===== config.mk =====
export PLATFORM = asap7
export DESIGN_NAME = axi4_beat_addr_seq
export DESIGN_NICKNAME = d
export VERILOG_FILES = /design/src/rtl/axi4_beat_addr_seq.sv
export SDC_FILE = /design/constraint.sdc
export NUM_CORES = 1
export LEC_CHECK = 0
export ABC_AREA = 1
export BUFFER_PORTS_ARGS = -buffer_cell BUFx3_ASAP7_75t_R
export CAP_MARGIN = 20
export CORE_ASPECT_RATIO = 0.9
export CORE_MARGIN = 2
export CORE_UTILIZATION = 55
export CORNER = WC
export CTS_CLUSTER_DIAMETER = 20
export DETAILED_ROUTE_END_ITERATION = 16
export GPL_TIMING_DRIVEN = 0
export HOLD_SLACK_MARGIN = 2.0
export PLACE_DENSITY = 0.77
export SKIP_CTS_REPAIR_TIMING = 1
export SLEW_MARGIN = 0
export SYNTH_ARGS = -nofsm -noshare
export SYNTH_HDL_FRONTEND = slang
export SYNTH_SLANG_ARGS = --single-unit

===== constraint.sdc =====
# times in ps, capacitances in fF
create_clock -name clk -period 1326 [get_ports clk]
set_input_delay 198.9 -clock clk [delete_from_list [all_inputs] [get_ports clk]]
set_output_delay 198.9 -clock clk [all_outputs]
set_load 1 [all_outputs]

===== src/rtl/axi4_beat_addr_seq.sv =====
// AXI4 slave-side burst beat sequencer: per-beat address, strobe and last for FIXED/INCR/WRAP.
// Optional burst legality flag on err enabled by defining AXI4_BURST_CHECK_EN.
module axi4_beat_addr_seq #(
  parameter int unsigned AW   = 32,
  parameter int unsigned DW   = 32,
  parameter int unsigned LENW = 8,
  localparam int unsigned NB  = DW / 8
) (
  input  logic            clk,
  input  logic            rst,
  input  logic            cmd_valid,
  output logic            cmd_ready,
  input  logic [AW-1:0]   cmd_addr,
  input  logic [LENW-1:0] cmd_len,
  input  logic [2:0]      cmd_size,
  input  logic [1:0]      cmd_burst,
  input  logic            beat,
  output logic            busy,
  output logic [AW-1:0]   beat_addr,
  output logic [NB-1:0]   beat_strb,
  output logic            beat_last,
  output logic            err
);

  localparam int unsigned LB = $clog2(NB);
  localparam logic [AW-1:0] PAGE_MASK = AW'(12'hFFF);

  typedef enum logic {IDLE, ACTIVE} state_e;

  state_e          state_q;
  logic            ready_q;
  logic [AW-1:0]   addr_q;
  logic [NB-1:0]   strb_q;
  logic            last_q;
  logic [LENW-1:0] cnt_q;
  logic [LENW-1:0] len_q;
  logic [2:0]      size_q;
  logic [1:0]      burst_q;
  logic [AW-1:0]   wb_q;
  logic [AW-1:0]   pb_q;

  logic [2:0]      sz_c;
  logic [AW-1:0]   cmd_mask_c;
  logic [AW-1:0]   cmd_span_c;
  logic [NB-1:0]   strb0_c;
  logic [AW-1:0]   cur_mask_c;
  logic [AW-1:0]   cur_span_c;
  logic [AW-1:0]   addr_d;
  logic [NB-1:0]   strb_d;

  function automatic int unsigned lane(input logic [AW-1:0] a);
    return 32'(a & AW'(NB - 1));
  endfunction

  function automatic logic [NB-1:0] lanes(input int unsigned lo, input int unsigned hi);
    logic [NB-1:0] m;
    m = '0;
    for (int unsigned i = 0; i < NB; i++)
      if (i >= lo && i <= hi) m[i] = 1'b1;
    return m;
  endfunction

  // Beat 0 keeps the unaligned low lane; upper lane follows the aligned address.
  always_comb begin
    sz_c       = (cmd_size > 3'(LB)) ? 3'(LB) : cmd_size;
    cmd_mask_c = (AW'(1) << sz_c) - AW'(1);
    cmd_span_c = (AW'(cmd_len) + AW'(1)) << sz_c;
    strb0_c    = lanes(lane(cmd_addr),
                       lane(cmd_addr & ~cmd_mask_c) + (32'(1) << sz_c) - 1);
  end

  always_comb begin
    cur_mask_c = (AW'(1) << size_q) - AW'(1);
    cur_span_c = (AW'(len_q) + AW'(1)) << size_q;
    addr_d     = addr_q;
    strb_d     = strb_q;
    if (burst_q == 2'd1 || burst_q == 2'd2) begin
      addr_d = (addr_q & ~cur_mask_c) + (cur_mask_c + AW'(1));
      if (burst_q == 2'd1) begin
        if ((addr_d & ~PAGE_MASK) != pb_q) addr_d = pb_q;
      end else begin
        if (addr_d == wb_q + cur_span_c) addr_d = wb_q;
      end
      strb_d = lanes(lane(addr_d), lane(addr_d) + (32'(1) << size_q) - 1);
    end
  end

  always_ff @(posedge clk or posedge rst) begin
    if (rst) begin
      state_q <= IDLE;
      ready_q <= 1'b0;
      addr_q  <= '0;
      strb_q  <= '0;
      last_q  <= 1'b0;
      cnt_q   <= '0;
      len_q   <= '0;
      size_q  <= '0;
      burst_q <= '0;
      wb_q    <= '0;
      pb_q    <= '0;
    end else begin
      case (state_q)
        IDLE: begin
          ready_q <= 1'b1;
          if (cmd_valid && ready_q) begin
            state_q <= ACTIVE;
            ready_q <= 1'b0;
            addr_q  <= cmd_addr;
            strb_q  <= strb0_c;
            last_q  <= (cmd_len == '0);
            cnt_q   <= '0;
            len_q   <= cmd_len;
            size_q  <= sz_c;
            burst_q <= cmd_burst;
            wb_q    <= cmd_addr & ~(cmd_span_c - AW'(1));
            pb_q    <= cmd_addr & ~PAGE_MASK;
          end
        end
        ACTIVE: begin
          if (beat) begin
            if (last_q) begin
              state_q <= IDLE;
              ready_q <= 1'b1;
              strb_q  <= '0;
              last_q  <= 1'b0;
            end else begin
              addr_q <= addr_d;
              strb_q <= strb_d;
              cnt_q  <= cnt_q + LENW'(1);
              last_q <= ((cnt_q + LENW'(1)) == len_q);
            end
          end
        end
        default: state_q <= IDLE;
      endcase
    end
  end

  assign cmd_ready = ready_q;
  assign busy      = (state_q == ACTIVE);
  assign beat_addr = addr_q;
  assign beat_strb = strb_q;
  assign beat_last = last_q;

`ifdef AXI4_BURST_CHECK_EN
  logic          err_q;
  logic          err_c;
  logic [AW-1:0] raw_mask_c;
  logic [AW-1:0] raw_end_c;
  logic          wrap_len_ok_c;

  // Legality uses the raw AxSIZE so an oversize request is still judged as issued.
  always_comb begin
    raw_mask_c    = (AW'(1) << cmd_size) - AW'(1);
    raw_end_c     = cmd_addr + ((AW'(cmd_len) + AW'(1)) << cmd_size) - AW'(1);
    wrap_len_ok_c = (cmd_len == LENW'(1)) || (cmd_len == LENW'(3)) ||
                    (cmd_len == LENW'(7)) || (cmd_len == LENW'(15));
    err_c = (cmd_size > 3'(LB)) || (cmd_burst == 2'd3) ||
            ((cmd_burst == 2'd2) && (!wrap_len_ok_c || ((cmd_addr & raw_mask_c) != '0))) ||
            ((cmd_burst == 2'd1) && ((cmd_addr & ~PAGE_MASK) != (raw_end_c & ~PAGE_MASK)));
  end

  always_ff @(posedge clk or posedge rst) begin
    if (rst)
      err_q <= 1'b0;
    else if (state_q == IDLE && cmd_valid && ready_q)
      err_q <= err_c;
  end

  assign err = err_q;
`else
  assign err = 1'b0;
`endif

endmodule

===== asap7_excerpts/config.mk =====
# Some lines of asap7/config.mk
# A value set with ?= is a default, which the design's own settings replace.
export DONT_USE_CELLS          = *x1p*_ASAP7* *xp*_ASAP7*
export DONT_USE_CELLS          += SDF* ICG*
export PLACE_DENSITY ?= 0.60
export MIN_ROUTING_LAYER       ?= M2
export MIN_CLK_ROUTING_LAYER   ?= M4
export MAX_ROUTING_LAYER       ?= M7

===== asap7_excerpts/tech.lef =====
# Some lines of asap7/lef/asap7_tech_1x_201209.lef
LAYER M1
  TYPE ROUTING ;
  DIRECTION VERTICAL ;
  PITCH 0.036 ;
  WIDTH 0.018 ;
END M1
LAYER M2
  TYPE ROUTING ;
  DIRECTION HORIZONTAL ;
  WIDTH 0.018 ;
  PITCH 0.045 0.036 ;
END M2
LAYER M3
  TYPE ROUTING ;
  DIRECTION VERTICAL ;
  PITCH 0.036 ;
  WIDTH 0.018 ;
END M3
LAYER M4
  TYPE ROUTING ;
  DIRECTION HORIZONTAL ;
  PITCH 0.048 ;
  WIDTH 0.024 ;
END M4
LAYER M5
  TYPE ROUTING ;
  DIRECTION VERTICAL ;
  PITCH 0.048 ;
  WIDTH 0.024 ;
END M5
LAYER M6
  TYPE ROUTING ;
  DIRECTION HORIZONTAL ;
  PITCH 0.064 ;
  WIDTH 0.032 ;
END M6
LAYER M7
  TYPE ROUTING ;
  DIRECTION VERTICAL ;
  PITCH 0.064 ;
  WIDTH 0.032 ;
  TYPE ROUTING ;
  DIRECTION VERTICAL ;
END M7
# Some lines of asap7/lef/asap7sc7p5t_28_R_1x_220121a.lef
SITE asap7sc7p5t
  CLASS CORE ;
  SIZE 0.054 BY 0.270 ;
END asap7sc7p5t

===== asap7_excerpts/setRC.tcl =====
# Some lines of asap7/setRC.tcl
# kohm/um and fF/um, for estimates until the routed wires are extracted.
set_layer_rc -layer M2 -resistance 4.62311E-02 -capacitance 1.84542E-01
set_layer_rc -layer M3 -resistance 3.63251E-02 -capacitance 1.53955E-01
set_layer_rc -layer M4 -resistance 2.03083E-02 -capacitance 1.89434E-01
set_layer_rc -layer M5 -resistance 1.93005E-02 -capacitance 1.71593E-01
set_layer_rc -layer M6 -resistance 1.18619E-02 -capacitance 1.76146E-01
set_layer_rc -layer M7 -resistance 1.25311E-02 -capacitance 1.47030E-01
set_wire_rc -signal -resistance 3.23151E-02 -capacitance 1.73323E-01
set_wire_rc -clock -resistance 5.13971E-02 -capacitance 1.44549E-01

===== asap7_excerpts/cells.lib =====
/* Parts of the Liberty data used for synthesis and timing (excerpt, values as in the source).
   Cells: for some kinds of gate, the type with the most total area after synthesis of the first
   run. Some cells of the worst setup path after layout of the first run are included. Some of that
   path's arcs have their delay table, in full. Of an arc's conditions, only those that set its
   delay on the path are kept. Units and nominal conditions, the same in each file, are given once.
   Other cells, attributes and tables are omitted. */
/* asap7/lib/NLDM/asap7sc7p5t_OA_RVT_SS_nldm_211120.lib.gz */
library (asap7sc7p5t_OA_RVT_SS_nldm_211120) {
  delay_model : table_lookup;
  capacitive_load_unit (1,ff);
  leakage_power_unit : "1pW";
  time_unit : "1ps";
  voltage_unit : "1V";
  nom_temperature : 100;
  nom_voltage : 0.63;
  operating_conditions (PVT_0P63V_100C) {
    process : 1;
    temperature : 100;
    voltage : 0.63;
  }
  cell (OAI21x1_ASAP7_75t_R) {
    area : 0.11664;
    leakage_power () {
      value : 1909.21;
    }
    pin (Y) {
      direction : output;
      function : "(!A1 * !A2) + (!B)";
    }
    pin (A1) {
      direction : input;
      capacitance : 1.02824;
      rise_capacitance : 1.02824;
      fall_capacitance : 1.01848;
    }
    pin (A2) {
      direction : input;
      capacitance : 0.874367;
      rise_capacitance : 0.874367;
      fall_capacitance : 0.872499;
    }
    pin (B) {
      direction : input;
      capacitance : 1.16756;
      rise_capacitance : 1.16664;
      fall_capacitance : 1.16756;
    }
  }
}
/* asap7/lib/NLDM/asap7sc7p5t_SEQ_RVT_SS_nldm_220123.lib */
library (asap7sc7p5t_SEQ_RVT_SS_nldm_220123) {
  cell (DFFASRHQNx1_ASAP7_75t_R) {
    area : 0.37908;
    leakage_power () {
      value : 4004.39;
    }
    pin (QN) {
      direction : output;
      function : "IQN";
    }
    pin (CLK) {
      direction : input;
      capacitance : 0.433982;
      rise_capacitance : 0.433982;
      fall_capacitance : 0.433396;
    }
    pin (D) {
      direction : input;
      capacitance : 0.527811;
      rise_capacitance : 0.527811;
      fall_capacitance : 0.521693;
    }
    pin (RESETN) {
      direction : input;
      capacitance : 0.704025;
      rise_capacitance : 0.704025;
      fall_capacitance : 0.701066;
    }
    pin (SETN) {
      direction : input;
      capacitance : 1.02641;
      rise_capacitance : 1.02641;
      fall_capacitance : 1.0259;
    }
    ff (IQN,IQNN) {
      clear : "!SETN";
      clocked_on : "CLK";
      next_state : "!D";
      preset : "!RESETN";
    }
  }
}
/* asap7/lib/NLDM/asap7sc7p5t_SIMPLE_RVT_SS_nldm_211120.lib.gz */
library (asap7sc7p5t_SIMPLE_RVT_SS_nldm_211120) {
  lu_table_template (delay_template_7x7_x1) {
    variable_1 : input_net_transition;
    variable_2 : total_output_net_capacitance;
  }
  cell (NOR2x1_ASAP7_75t_R) {
    area : 0.08748;
    leakage_power () {
      value : 1352.53;
    }
    pin (Y) {
      direction : output;
      function : "(!A * !B)";
      timing () {
        related_pin : "A";
        timing_sense : negative_unate;
        timing_type : combinational;
        cell_fall (delay_template_7x7_x1) {
          index_1 ("5, 10, 20, 40, 80, 160, 320");
          index_2 ("0.72, 1.44, 2.88, 5.76, 11.52, 23.04, 46.08");
          values ( \
            "12.0386, 15.6286, 22.8026, 36.8278, 64.767, 120.513, 231.886", \
            "13.7228, 17.4208, 24.5666, 38.6405, 66.4963, 122.243, 233.643", \
            "17.4058, 21.118, 28.2535, 42.3532, 70.3399, 125.952, 237.205", \
            "23.6587, 28.3449, 35.9602, 49.8647, 77.89, 133.478, 244.721", \
            "32.5823, 38.8807, 49.1963, 65.5221, 93.3472, 148.663, 259.699", \
            "45.3184, 54.0087, 68.5181, 90.6727, 124.382, 180.645, 290.304", \
            "63.9678, 75.7201, 95.4401, 126.185, 173.026, 242.659, 353.637" \
          );
        }
      }
    }
    pin (A) {
      direction : input;
      capacitance : 0.940205;
      rise_capacitance : 0.913092;
      fall_capacitance : 0.940205;
    }
    pin (B) {
      direction : input;
      capacitance : 0.955654;
      rise_capacitance : 0.955654;
      fall_capacitance : 0.953931;
    }
  }
  cell (XOR2x1_ASAP7_75t_R) {
    area : 0.17496;
    pin (Y) {
      direction : output;
      function : "(A * !B) + (!A * B)";
      timing () {
        related_pin : "B";
        timing_sense : positive_unate;
        timing_type : combinational;
        when : "!A";
        cell_rise (delay_template_7x7_x1) {
          index_1 ("5, 10, 20, 40, 80, 160, 320");
          index_2 ("0.72, 1.44, 2.88, 5.76, 11.52, 23.04, 46.08");
          values ( \
            "25.9471, 30.6993, 39.6539, 57.4518, 93.3618, 165.824, 311.131", \
            "27.6554, 32.4174, 41.4436, 59.3597, 95.2667, 167.694, 313.033", \
            "30.8184, 35.5638, 44.7181, 62.7635, 98.8917, 171.274, 316.52", \
            "36.2971, 41.0464, 50.3564, 68.565, 104.896, 177.436, 322.745", \
            "44.405, 49.2344, 58.3816, 76.6341, 113.04, 185.682, 330.989", \
            "55.684, 60.5594, 69.8657, 88.1057, 124.273, 197.029, 342.365", \
            "70.5019, 75.7574, 85.1762, 103.406, 139.303, 211.938, 357.383" \
          );
        }
      }
    }
    pin (A) {
      direction : input;
      capacitance : 1.40758;
      rise_capacitance : 1.40758;
      fall_capacitance : 1.39127;
    }
    pin (B) {
      direction : input;
      capacitance : 1.41527;
      rise_capacitance : 1.41527;
      fall_capacitance : 1.36887;
    }
  }
  cell (XOR2x2_ASAP7_75t_R) {
    area : 0.16038;
    leakage_power () {
      value : 3291.53;
    }
    pin (Y) {
      direction : output;
      function : "(A * !B) + (!A * B)";
    }
    pin (A) {
      direction : input;
      capacitance : 0.847255;
      rise_capacitance : 0.783507;
      fall_capacitance : 0.847255;
    }
    pin (B) {
      direction : input;
      capacitance : 0.901156;
      rise_capacitance : 0.901156;
      fall_capacitance : 0.893152;
    }
  }
}

== Word level (Yosys, flattened, before mapping) ==
Index checks and enable logic that the tools add are counted.
W data, S select, Z words.

* Flip-flop bits (word level): 112
* Output and inout port bits: 40
* Word-level logic and storage cells: 115

* $add $sub $neg: 13
* $lt $le $gt $ge: 15
* Equal/unequal tests: 11
* Shift operators: 4
* Multiplexer cells: 39
* Bitwise gates (word level): 7
* Reductions and logical operators: 15

{| class="wikitable"
|+ Operator list
! operator !! number
|-
| $mux W32 || 8
|-
| $le A2 B32 Y1 const A || 4
|-
| $sub A32 B1 Y32 const B || 3
|-
| $add A2 B32 Y32 || 2
|-
| $add A32 B32 Y32 || 2
|-
| $and A32 B32 Y32 || 2
|-
| $le A1 B32 Y1 const A || 2
|-
| $not A32 Y32 || 2
|-
| $pmux W32 S2 || 1
|-
| $shl A1 B3 Y32 const A || 2
|-
| $shl A9 B3 Y32 || 2
|-
| $add A32 B1 Y32 const B || 1
|-
| $eq A32 B32 Y1 || 1
|-
| $sub A32 B2 Y32 const B || 1
|-
| $mux W8 || 3
|-
| $ne A20 B20 Y1 || 1
|-
| $add A8 B1 Y9 const B || 2
|-
| $mux W1 || 17
|-
| $mux W4 || 4
|-
| $pmux W8 S2 || 1
|-
| $add A8 B1 Y8 const B || 1
|-
| $eq A8 B8 Y1 || 1
|-
| $ge A1 B2 Y1 const A || 4
|-
| $ge A2 B2 Y1 const A || 4
|-
| other kinds (19) || 33
|}

== Depth between registers and ports, before layout ==
Gate-level depths: netlist of the first run.

* Depth in word-level cells: 18
* Mapped depth: 27

== Least setup slack after synthesis of the first run ==
No wires, ideal clock.

* Path type: register to register
* Start: register len_q[5]
* End: register addr_q[2] (netlist: beat_addr[2])
* Library setup time: 40.7 ps
* Arrival: 882.3 ps
* Data required time: 1,285.3 ps
* Setup slack: 403.1 ps
* Stages on the path, launching flop included: 23
* Buffers on the path: 1
* Clock period less this slack: 922.9 ps
* Cell sequence: DFFASRHQNx1 NOR2x2 NAND2x1 NOR2x2 NAND2x1 OA21x2 OAI21x1 NAND2x1 NOR2x2 NAND2x1 AOI21x1 OAI21x1 XNOR2x2 NAND2x1 INVx1 NAND2x1 NOR2x1 NAND2x2 NOR2x2 BUFx6f AO21x1 OA21x2 OAI22x1

* Cells in the longest elaborated chain, start to end: 11

{| class="wikitable"
|+ Ends and longest elaborated chain
! what !! line !! text
|-
| start: declaration || 36 || <nowiki>logic [LENW-1:0] len_q;</nowiki>
|-
| start signal: assignment || 112 || <nowiki>len_q <= cmd_len;</nowiki>
|-
| $add A8 B1 Y9 || 74 || <nowiki>cur_span_c = (AW'(len_q) + AW'(1)) << size_q;</nowiki>
|-
| $shl A9 B3 Y32 || 74 ||
|-
| $add A32 B32 Y32 || 82 || <nowiki>if (addr_d == wb_q + cur_span_c) addr_d = wb_q;</nowiki>
|-
| $eq A32 B32 Y1 || 82 ||
|-
| $mux W32 || 82 ||
|-
| $mux W32 || 79 || <nowiki>if (burst_q == 2'd1) begin</nowiki>
|-
| $mux W32 (2 in series) || 77 || <nowiki>if (burst_q == 2'd1 || burst_q == 2'd2) begin</nowiki>
|-
| $mux W32 || 121 || <nowiki>if (last_q) begin</nowiki>
|-
| $mux W32 || 120 || <nowiki>if (beat) begin</nowiki>
|-
| $pmux W32 S2 || 102 || <nowiki>case (state_q)</nowiki>
|-
| end signal: assignment || 108 || <nowiki>addr_q <= cmd_addr;</nowiki>
|-
| end signal: assignment || 127 || <nowiki>addr_q <= addr_d;</nowiki>
|-
| end: declaration || 32 || <nowiki>logic [AW-1:0] addr_q;</nowiki>
|}

No other way between the ends. The select of a mux whose other input is x is not followed.
A chain may end at the register's enable or synchronous reset.

== Final worst setup path of the first run ==
* Start: register size_q[0]
* End: register addr_q[30] (netlist: beat_addr[30])

* Cells in the longest elaborated chain, start to end: 13

{| class="wikitable"
|+ Ends and longest elaborated chain
! what !! line !! text
|-
| start: declaration || 37 || <nowiki>logic [2:0] size_q;</nowiki>
|-
| start signal: assignment || 113 || <nowiki>size_q <= sz_c;</nowiki>
|-
| branches (longest 7 deep; another with $sub A32 B2 Y32) || -- ||
|-
| $mux W32 * || 79 ||
|-
| $mux W32 * (2 in series) || 77 ||
|-
| $mux W32 * || 121 ||
|-
| $mux W32 * || 120 ||
|-
| $pmux W32 S2 * || 102 ||
|}

Every way passes the cells marked *. The select of a mux whose other input is x is not followed.

== The excerpt's cells in the synthesized netlist of the first run ==
{| class="wikitable"
|+ Instances and area
! cell type !! number !! area (um^2)
|-
| DFFASRHQNx1 || 91 || 34.496
|-
| OAI21x1 || 137 || 15.980
|-
| XOR2x2 || 82 || 13.151
|-
| NOR2x1 || 138 || 12.072
|-
| XOR2x1 || 2 || 0.350
|-
| other types (39) || 811 || 73.162
|-
| total || 1,261 || 149.212
|}

== Slew, load and delay along the final worst setup path of the first run ==
Loads are pin plus wire capacitance. Wire resistance can move a delay away from a plain table lookup.

* Path type: register to register
* Launch clock arrival: 98.2 ps

{| class="wikitable"
|+ Arc by arc
! cell type !! timing arc !! edges !! input wire delay (ps) !! slew at the input (ps) !! fanout !! load (fF) !! arc delay (ps) !! arrival at the output (ps)
|-
| DFFASRHQNx1 || CLK->QN || rise->rise || 0.0 || 43.9 || 1 || 1.22 || 94.6 || 192.8
|-
| BUFx6f || A->Y || rise->rise || 0.1 || 37.6 || 4 || 5.92 || 35.5 || 228.3
|-
| NAND2x2 || A->Y || rise->fall || 1.1 || 21.5 || 4 || 4.03 || 20.7 || 250.1
|-
| OAI21x1 || A2->Y || fall->rise || 0.4 || 36.8 || 5 || 7.98 || 68.3 || 318.8
|-
| NOR3x2 || B->Y || rise->fall || 2.9 || 128.2 || 3 || 4.59 || 59.2 || 380.9
|-
| NAND3x2 || A->Y || fall->rise || 0.4 || 58.6 || 3 || 4.73 || 43.7 || 425.0
|-
| NOR3x2 || A->Y || rise->fall || 0.8 || 57.6 || 6 || 8.55 || 48.0 || 473.8
|-
| NAND3x2 || A->Y || fall->rise || 3.0 || 62.1 || 6 || 8.63 || 57.8 || 534.6
|-
| NOR2x2 || B->Y || rise->fall || 2.9 || 83.9 || 7 || 10.07 || 59.4 || 596.9
|-
| NAND2x2 || B->Y || fall->rise || 1.7 || 72.6 || 5 || 5.33 || 48.4 || 647.0
|-
| INVx2 || A->Y || rise->fall || 0.3 || 57.9 || 2 || 2.08 || 22.7 || 670.0
|-
| NAND2x1 || B->Y || fall->rise || 0.1 || 24.4 || 1 || 0.98 || 20.6 || 690.7
|-
| NAND2x1 || B->Y || rise->fall || 0.1 || 30.6 || 2 || 1.75 || 21.6 || 712.4
|-
| XOR2x2 || A->Y || fall->rise || 0.3 || 25.3 || 2 || 2.96 || 60.2 || 772.9
|-
| XOR2x1 || B->Y || rise->rise || 0.5 || 31.8 || 1 || 1.04 || 36.1 || 809.5
|-
| NOR2x1 || B->Y || rise->fall || 0.1 || 28.7 || 2 || 1.80 || 23.9 || 833.5
|-
| NAND2x1 || B->Y || fall->rise || 0.2 || 26.4 || 1 || 0.99 || 21.2 || 855.0
|-
| NOR2x1 || A->Y || rise->fall || 0.1 || 26.8 || 2 || 2.55 || 29.1 || 884.2
|-
| NAND2x2 || B->Y || fall->rise || 0.2 || 35.4 || 5 || 6.72 || 40.6 || 925.0
|-
| NAND2x2 || B->Y || rise->fall || 0.3 || 60.5 || 5 || 6.20 || 36.5 || 961.8
|-
| BUFx3 || A->Y || fall->fall || 0.8 || 45.0 || 10 || 8.72 || 51.5 || 1,014.1
|-
| AO21x1 || A2->Y || fall->fall || 2.9 || 40.1 || 1 || 0.90 || 39.6 || 1,056.6
|-
| AO21x1 || A1->Y || fall->fall || 0.1 || 18.4 || 1 || 1.30 || 37.2 || 1,093.9
|-
| OAI21x1 || B->Y || fall->rise || 0.1 || 21.8 || 1 || 0.74 || 13.6 || 1,107.6
|}

* Arrival: 1,107.7 ps
* Data required time: 1,392.8 ps
* Setup slack: 285.1 ps

==> run_results.csv, run 1 <==
group,metric,value,unit
status,status,"complete, no violations",
yosys,synth_top_area_share,0.231,
cells_and_area,drive_above_1_share,0.239,
yosys,yosysMostFrequentCell,"INVx1",
routing,postRouteAntennaNets,0,
yosys,synth_ff_type,"DFFASRHQNx1",
sta,rsz0062_at_grt,"no",
setup_path,crit_fanout,10,
routing,dr_wl_m3,1640,µm
die,die_x,21.4,µm
clock_network,h-tree-depth,3,
place,gp_congestion,0.618,
sta,fin_crit,1041,ps
place,portBuffers,86,
die,core.rowCount,57,
sta,hold_slack,83.1,ps
yosys,synthArstFlopShare,1.00,
yosys,synth_cell_types,44,
routing,wl_m4,529,µm
sta,max_slew_margin,0.546,
setup_path,worstSetupPathType,"flop to flop",
power_and_ir_drop,leakagePower,1610,nW
routing,viasPerCell,7.37,
power_and_ir_drop,irDropWorstVdd,1290,µV
sta,fin_skew,9.04,ps
sta,drv_slew,0,
setup_path,worstPathArrival,1108,ps
yosys,ys_seq_elements,91,
routing,drtIter0Drc,249,
yosys,netlist_instances,1261,
routing,firstDrtPassIters,4,
routing,wire_per_inst,2.30,µm
sta,setup_violations,0,
setup_path,critical_path_required,1393,ps
sta,hold_violations,0,
routing,drc,0,
clock_network,root_buffer,"BUFx4",
routing,vias,11550,
power_and_ir_drop,power.density,4730,nW/µm²
yosys,yosys_warnings,1,
yosys,syn_avg_cell_area,0.118,µm²
cells_and_area,synthToLayoutAreaGrowth,11.4,%
place,dpl_cell_area,165,µm²
clock_network,insertion_delay,101,ps
clock_network,cts_buffers,9,
die,die_area,419,µm²
routing,wl,3600,µm
place,post-dp-hpwl,3010,µm
grt,grt_pass1_wl,5570,µm
routing,wl_m2,1340,µm
clock_network,cts_buffer_depth,2,
yosys,synth_commonest_cells,"INVx1, NOR2x1, OAI21x1, AO21x1, DFFASRHQNx1",
job,drv_cap,0,
sta,tightest_slew,145,ps
setup_path,reg2reg_slack,285,ps
grt,grt_max_degree,38,
clock_network,cts_tree,"done",
die,ios,89,
yosys,synth_area,149,µm²
cells_and_area,fin_area,166,µm²
setup_path,critPathLaunchType,"flop",
die,start_util,0.561,
sta,fmax,961,MHz
die,core_region_area,266,µm²
yosys,synth_area_leaders,"DFFASRHQNx1, OAI21x1, XOR2x2, NOR2x1, AOI21x1",
grt,grt_overflow,0,
routing,dr.max_layer_used,"M5",
clock_network,numClockSinks,91,
yosys,seq_area_frac_synth,0.231,
setup_path,end_kind,"flop",
cells_and_area,nets,1500,
sta,fin_crit_sh,0.785,
worst_hold_path,holdCritPathClass,"flop to flop",
sta,fin_setup_tns,0,ps
grt,grt_usage,0.103,
yosys,synth_largest_area_cell,"DFFASRHQNx1",
die,die_h,19.6,µm
clock_network,clk_pin_slew_worst_paths,46,ps
cells_and_area,diodes,0,
grt,grt_pass1_vias,10436,
==> through the flow <==
stage	util	setup slack [ps]	instances	power (mW)
6_report	0.625	285	1568	0.786
5_1_grt	0.625	242	1568	0.818
4_1_cts	0.625	289	1568	0.784
3_5_place_dp	0.619	292	1553	0.746
3_3_place_gp	0.617	300	1551	0.740
2_1_floorplan	-	403	1351	0.655
==> final timing paths <==
| check | start | endpoint | cells after the start |
|---|---|---|---|
| worst max-delay path | size_q[0] | beat_addr[30] | 23 |
| worst max register to register | size_q[0] | beat_addr[30] | 23 |
| worst min-delay path | beat_addr[2] | beat_addr[2] | 1 |
| max in group asynchronous | rst | beat_addr[8] | 3 |
| worst min register to register | beat_addr[2] | beat_addr[2] | 1 |
| min in group asynchronous | rst | beat_strb[0] | 2 |
==> metal layers <==
metal,vias up,global-route usage
M1,4375,-
M6,0,0
M4,91,0.0340
M7,-,0
M2,6252,0.255
M5,0,0.0204
M3,832,0.195
==> area by class of cell <==
class | count | area, µm²
fillers | 1492 | 99.7
flip-flops and latches | 91 | 34.5
multi-input cells | 893 | 100
plain buffers | 64 | 5.38
clock inverters | 5 | 0.452
clock buffers | 10 | 1.12
repair buffers | 88 | 8.16
inverters | 211 | 9.32
tie cells | 92 | 4.02
well taps | 114 | 3.32
==> where the power goes <==
part,switching [mW],internal [mW]
Clock,0.0241,0.0138
Combinational,0.345,0.260
Sequential,0.0356,0.105
==> flip-flops by register name, summed over array words and instances, names as in the netlist <==
name and flops:
size_q 2, wb_q 32, burst_q 2, cnt_q 8, len_q 8, cmd_ready 1
beat_strb 4, beat_last 1, beat_addr 32, busy 1
==> cells in the final DEF, fill, tap and decap left out, types with 9 or more instances in the layout <==
cell	instances
AND2x2	35
AND3x1	53
AO21x1	98
AO32x1	13
AOI21x1	90
BUFx2	50
BUFx3	89
BUFx4	10
DFFASRHQNx1	91
INVx1	207
NAND2x1	79
NAND2x2	13
NAND3x1	29
NOR2x1	138
NOR2x2	9
NOR3x1	16
OA21x2	11
OAI21x1	137
OAI22x1	14
OR3x1	21
TIEHIx1	91
XNOR2x2	13
XOR2x2	82
==> cells by family after synthesis <==
| logic type | count (synthesis) | synth area share |
|---|---|---|
| xor gates and xnor gates | 98 | 0.106 |
| AOI/OAI and AO/OA | 376 | 0.278 |
| other | 2 | 0.000586 |
| DFF | 91 | 0.231 |
| buffers and inverters | 275 | 0.0982 |
| adders and majority gates | 1 | 0.00137 |
| and+or+nand+nor | 418 | 0.285 |
==> critical path, stage by stage (launching register included) <==
cell         delay (ps)
DFFASRHQNx1          95
BUFx6f               35
NAND2x2              21
OAI21x1              68
NOR3x2               59
NAND3x2              44
NOR3x2               48
NAND3x2              58
NOR2x2               59
NAND2x2              48
INVx2                23
NAND2x1              21
NAND2x1              22
XOR2x2               60
XOR2x1               36
NOR2x1               24
NAND2x1              21
NOR2x1               29
NAND2x2              41
NAND2x2              37
BUFx3                51
AO21x1               40
AO21x1               37
OAI21x1              14
No activity file was read; power rests on OpenSTA's default activity.
==> inputs of run 2 (changes only) <==
- ABC_AREA: 1 -> 0
- clock period: 1326 -> 1020 ps (I/O delays scaled with it)
==> run 2 against run 1 <==
  * The run now ends with setup timing unresolved
  * Critical path depth shrank 2
  * Synthesized cell count shrank 13%
  * Clock-buffer cell count shrank 1
  * Maximum frequency shrank 7.0%
  * Power grew 34%
  * Combinational power grew 36%
  * Via count grew 1.0%
  * Sequential share of layout area grew 0.49 points
  * Hold slack lost 22 ps
==> run_results.csv, run 2 <==
group,metric,value,unit
sta,tightest_slew,141,ps
setup_path,worstSetupPathType,"flop to flop",
setup_path,crit_chain,"BUFx6f > BUFx12f > BUFx2 > NAND2x1 > OR3x1 > FAx1 > NAND2x1 > AOI221x1 > OR2x2 > AO21x1 > AO221x1 > AOI21x1 > OA21x2 > XNOR2x2 > OR4x1 > OR5x1 > OR3x2 > BUFx6f > AO21x1 > OR4x1 > AOI22x1",
clock_network,root_buffer,"BUFx4",
cells_and_area,final_cell_mix,"BUFx2, BUFx3, OA21x2, DFFASRHQNx1, TIEHIx1",
place,post-dp-hpwl,2820,µm
yosys,netlist_instances,1092,
clock_network,cts_buffer_depth,2,
die,core.rowCount,55,
yosys,seq_area_frac_synth,0.249,
sta,fin_crit,1119,ps
cells_and_area,diodes,0,
yosys,synth_largest_area_cell,"DFFASRHQNx1",
sta,max_slew_margin,0.560,
cells_and_area,drive_above_1_share,0.446,
yosys,syn_avg_cell_area,0.127,µm²
setup_path,worstReg2RegEnd,"beat_strb[0]",
clock_network,clk_pin_slew_worst_paths,51,ps
sta,fmax,893,MHz
yosys,synth_area_leaders,"DFFASRHQNx1, XNOR2x2, OA21x2, NAND2x1, AO21x1",
setup_path,critPathLaunchType,"flop",
die,ios,89,
place,place_ws,-162,ps
setup_path,critical_path_required,1090,ps
grt,grt_max_degree,38,
status,status,"finished with violations",
cells_and_area,final.fill_count,1371,
die,core_region_area,247,µm²
setup_path,end_kind,"flop",
setup_path,max_stage_delay,108,ps
die,start_util,0.560,
yosys,synth_top_area_share,0.249,
clock_network,cts_tree,"done",
routing,wl_m2,1330,µm
grt,grt_pass1_vias,9850,
routing,postRouteAntennaNets,0,
grt,grt_pass1_wl,5410,µm
setup_path,crit_slowest_cell,"DFFASRHQNx1",
grt,grt_usage,0.106,
die,die_x,20.7,µm
cells_and_area,synthToLayoutAreaGrowth,17.5,%
yosys,synth_area,138,µm²
routing,vias,11666,
grt,grt_overflow,0,
clock_network,numClockSinks,91,
setup_path,rr_worst_depth,21,
status,violations,"setup timing",
yosys,synth_cell_types,48,
setup_path,crit_fanout,8,
setup_path,reg2reg_slack,-99,ps
routing,firstDrtPassIters,4,
cells_and_area,final_common_cell,"BUFx2",
sta,setup_ws,-99.4,ps
yosys,synth_ff_type,"DFFASRHQNx1",
sta,fin_skew,9.12,ps
setup_path,reg2reg_from,"size_q[0]",
routing,drc,0,
yosys,synth_commonest_cells,"DFFASRHQNx1, OA21x2, NAND2x1, INVx1, XNOR2x2",
routing,wire_per_inst,2.50,µm
routing,viasPerCell,8.05,
setup_path,worstPathArrival,1190,ps
yosys,synthArstFlopShare,1.00,
die,die_area,394,µm²
yosys,yosys_warnings,1,
routing,drtIter0Drc,359,
clock_network,cts_buffers,9,
clock_network,h-tree-depth,3,
sta,drv_slew,0,
die,die_h,19.0,µm
clock_network,insertion_delay,103,ps
power_and_ir_drop,irDropWorstVdd,3640,µV
cells_and_area,nets,1384,
power_and_ir_drop,power.density,6480,nW/µm²
sta,rsz0062_at_grt,"yes",
routing,wl_m4,566,µm
sta,hold_violations,0,
place,portBuffers,84,
routing,dr_wl_m3,1660,µm
routing,wl,3620,µm
place,gp_congestion,0.627,
yosys,ys_seq_elements,91,
sta,fin_crit_sh,1.10,
cells_and_area,utilization,0.658,
job,drv_cap,0,
power_and_ir_drop,leakagePower,1750,nW
worst_hold_path,holdCritPathClass,"input pin to asynchronous set/reset pin",
sta,setup_violations,36,
[run 2: power breakdown]
part           switching, mW  leakage (nW)  internal (mW)  total (mW)
combinational          0.390          1500          0.433       0.825
clock                 0.0352          29.5         0.0170      0.0523
sequential            0.0397           218          0.135       0.175
[run 2: worst max-delay path by stage]
stage              start            to  cells past startpoint
4_1_cts        size_q[1]  beat_strb[0]                     20
3_3_place_gp   size_q[1]  beat_strb[0]                     20
6_report       size_q[0]  beat_strb[0]                     21
5_1_grt        size_q[0]  beat_strb[0]                     22
2_1_floorplan  size_q[0]  beat_strb[0]                     22
3_5_place_dp   size_q[1]  beat_strb[0]                     20
[run 2: layout make-up]
cell class	instances	area [µm²]	area share
tie cells	92	4.02	0.0248
clock inverters	7	1.43	0.00880
repair buffers	141	12.8	0.0789
multi-input cells	834	94.2	0.580
well taps	110	3.21	0.0197
clock buffers	9	0.919	0.00565
flip-flops and latches	91	34.5	0.212
plain buffers	78	7.49	0.0461
inverters	87	3.86	0.0238
[run 2: worst max-delay path, delay by kind of cell (launching register included)]
family	cells	cell delay [ps]
and+or+nand+nor	8	421
buffers and inverters	4	147
DFF	1	108
xor gates and xnor gates	1	56
AOI/OAI and AO/OA	7	297
adders and majority gates	1	52
[run 2: cell families (layout without fill, tap and decap cells)]
logic type	Yosys count	after routing	share of synthesized area
buffers and inverters	165	322	0.0720
AO/OA/AOI/OAI	330	330	0.278
other	2	92	0.000633
flip-flops	91	91	0.249
adder cells (fa/ha/maj)	9	9	0.00907
AND/OR/NAND/NOR	382	382	0.260
XOR/XNOR	113	113	0.131
[run 2: per-layer routing]
layer / vias up / track usage / part of all wire
M1: 4248 / - / -
M2: 6356 / 0.271 / 0.37
M3: 983 / 0.198 / 0.46
M4: 71 / 0.0316 / 0.16
M5: 8 / 0.0171 / 0.018
M6: 0 / 0 / 0.0025
M7: - / 0 / 0
[run 2: per-stage QoR]
step           total power [mW]  TNS, ps  hold slack [ps]  instances  area [µm²]
2_1_floorplan             0.840     -769             80.3       1182         143
3_3_place_gp              0.950    -4150             87.3       1376         154
3_5_place_dp              0.954    -4255             88.7       1378         154
4_1_cts                    1.01    -4531             60.9       1394         157
5_1_grt                    1.09    -3854             55.7       1449         162
6_report                   1.05    -3032             60.8       1449         162
==> inputs of run 3 (changes only) <==
- CORE_MARGIN: 2 -> unset
- PLACE_DENSITY: 0.77 -> 0.83
==> run 3 against run 2 <==
  * The flow still finishes with violations (setup timing)
  * Clock-buffer cell count up 1
  * Cell count fell by 1.1%
  * Sequential power about the same
==> run_results.csv, run 3 (synthesis gave the netlist of run 2 again) <==
group,metric,value,unit
cells_and_area,drive_above_1_share,0.438,
routing,wl,3480,µm
setup_path,worstSetupPathType,"flop to flop",
die,die_h,17.0,µm
sta,setup_ws,-97.5,ps
setup_path,crit_fanout,8,
worst_hold_path,holdCritPathClass,"input pin to asynchronous set/reset pin",
die,start_util,0.558,
setup_path,end_kind,"flop",
sta,fin_crit_sh,1.10,
sta,setup_violations,36,
job,drv_cap,0,
setup_path,worstPathArrival,1185,ps
setup_path,critPathLaunchType,"flop",
power_and_ir_drop,power,1.04,mW
clock_network,clk_pin_slew_worst_paths,48,ps
power_and_ir_drop,pwr-share-seq,0.169,
clock_network,insertion_delay,102,ps
grt,grt_pass1_wl,5250,µm
routing,firstDrtPassIters,4,
grt,grt_max_degree,36,
sta,rsz0062_at_grt,"yes",
sta,fin_skew,9.11,ps
place,portBuffers,84,
setup_path,max_stage_delay,118,ps
clock_network,cts_buffer_depth,2,
setup_path,rr_worst_depth,24,
cells_and_area,synthToLayoutAreaGrowth,16.2,%
die,core.rowCount,55,
routing,viasPerCell,8.11,
cells_and_area,diodes,0,
grt,grt_usage,0.130,
die,ios,89,
status,violations,"setup timing",
routing,drtIter0Drc,262,
setup_path,crit_slowest_cell,"DFFASRHQNx1",
cells_and_area,final_common_cell,"BUFx3",
clock_network,h-tree-depth,3,
die,die_x,18.7,µm
sta,drv_slew,0,
power_and_ir_drop,switching_share,0.443,
setup_path,cp-startpoint,"size_q[0]",
routing,wire_per_inst,2.43,µm
power_and_ir_drop,power.density,6450,nW/µm²
setup_path,reg2reg_from,"size_q[0]",
setup_path,crit_top_cell,"BUFx6f",
sta,fmax,895,MHz
sta,tightest_slew,136,ps
die,core_region_area,248,µm²
place,dp.cells,1378,
die,die_area,319,µm²
routing,vias,11620,
clock_network,numClockSinks,91,
clock_network,cts_tree,"done",
clock_network,root_buffer,"BUFx4",
power_and_ir_drop,p_clk_frac,0.047,
cells_and_area,final_cell_count_no_fill,1433,
status,status,"finished with violations",
place,gp_congestion,0.645,
setup_path,worstReg2RegEnd,"beat_addr[25]",
sta,fin_crit,1117,ps
sta,max_slew_margin,0.576,
setup_path,crit_chain,"BUFx6f > BUFx12f > BUFx12f > NAND2x2 > XNOR2x2 > NAND2x1 > FAx1 > NAND2x1 > AOI221x1 > OR2x2 > AO21x1 > AO221x1 > AOI21x1 > OA21x2 > BUFx6f > XNOR2x1 > OR4x1 > OR5x1 > BUFx3 > OA31x2 > BUFx6f > BUFx6f > OA211x2 > OAI22x1",
grt,grt_overflow,0,
cells_and_area,nets,1368,
power_and_ir_drop,p_int,0.576,mW
cells_and_area,final_cell_mix,"BUFx3, OA21x2, DFFASRHQNx1, TIEHIx1, NAND2x1",
clock_network,cts_buffers,9,
place,post-dp-hpwl,2730,µm
power_and_ir_drop,leakagePower,1730,nW
power_and_ir_drop,comb_power_share,0.783,
setup_path,reg2reg_slack,-97,ps
grt,grt_pass1_vias,9980,
power_and_ir_drop,irDropWorstVdd,3680,µV
routing,postRouteAntennaNets,0,
power_and_ir_drop,power_switching,0.459,mW
routing,drc,0,
setup_path,critical_path_required,1087,ps
sta,hold_violations,0,
run 3: cell count changes in the layout (fill, tap and decap cells not counted), moves of 2 or more:
cell	before	now
BUFx6f	20	16
BUFx2	97	81
INVx5	2	0
BUFx3	93	98
INVx3	0	3
run 3: power by group through the flow:
stage | combinational (mW) | sequential [mW] | clock [mW]
2_1_floorplan | 0.669 | 0.171 | 0
3_3_place_gp | 0.769 | 0.177 | 0
3_5_place_dp | 0.776 | 0.177 | 0
4_1_cts | 0.779 | 0.174 | 0.0495
5_1_grt | 0.840 | 0.178 | 0.0518
6_report | 0.812 | 0.176 | 0.0491
run 3: worst max path at each step:
stage                     slack (ps)  cells after the start             to
after floorplan                  -64                     22   beat_strb[0]
after global placement          -157                     20   beat_strb[0]
after detailed placement        -161                     21   beat_strb[0]
after CTS                       -167                     21   beat_strb[0]
after global routing            -113                     22   beat_strb[0]
final                            -97                     24  beat_addr[25]
run 3: critical path, delay by kind of cell, from the launching register on:
kind / cells / cell delay, ps
xor+xnor: 2 / 74
buf+inv: 7 / 235
fa+ha+maj: 1 / 51
simple gates: 6 / 254
compound gates: 8 / 344
flops: 1 / 118
run 3: area by class of cell:
class                      instances  area (µm²)
tie                               92        4.02
buffer                            78        7.29
tap                              110        3.21
timing repair buffer             125        11.6
clock buffer                      10       0.991
clock inverter                     6        1.01
multi-input combinational        834        94.1
fill                            1317        87.2
sequential                        91        34.5
inverter                          87        3.85
run 3: through the flow:
| step | utilization | setup TNS [ps] | worst slack (ps) | hold slack [ps] | area (µm²) |
|---|---|---|---|---|---|
| 6_report | 0.648 | -3131 | -97.5 | 57.9 | 161 |
| 5_1_grt | 0.648 | -3715 | -113 | 52.8 | 161 |
| 4_1_cts | 0.631 | -4437 | -167 | 58.2 | 156 |
| 3_5_place_dp | 0.623 | -4183 | -161 | 87.6 | 154 |
| 3_3_place_gp | 0.620 | -4029 | -157 | 87.3 | 154 |
| 2_1_floorplan | - | -769 | -64.4 | 80.3 | 143 |
run 3: metal layers:
| layer | vias to the layer above | track usage | share of wire | wire length (µm) |
|---|---|---|---|---|
| M4 | 91 | 0.0356 | 0.16 | 573 |
| M7 | - | 0 | 0 | 0 |
| M6 | 0 | 0 | 0.00058 | 2 |
| M2 | 6309 | 0.334 | 0.35 | 1210 |
| M5 | 4 | 0.0220 | 0.023 | 80 |
| M1 | 4217 | - | - | - |
| M3 | 999 | 0.246 | 0.46 | 1610 |
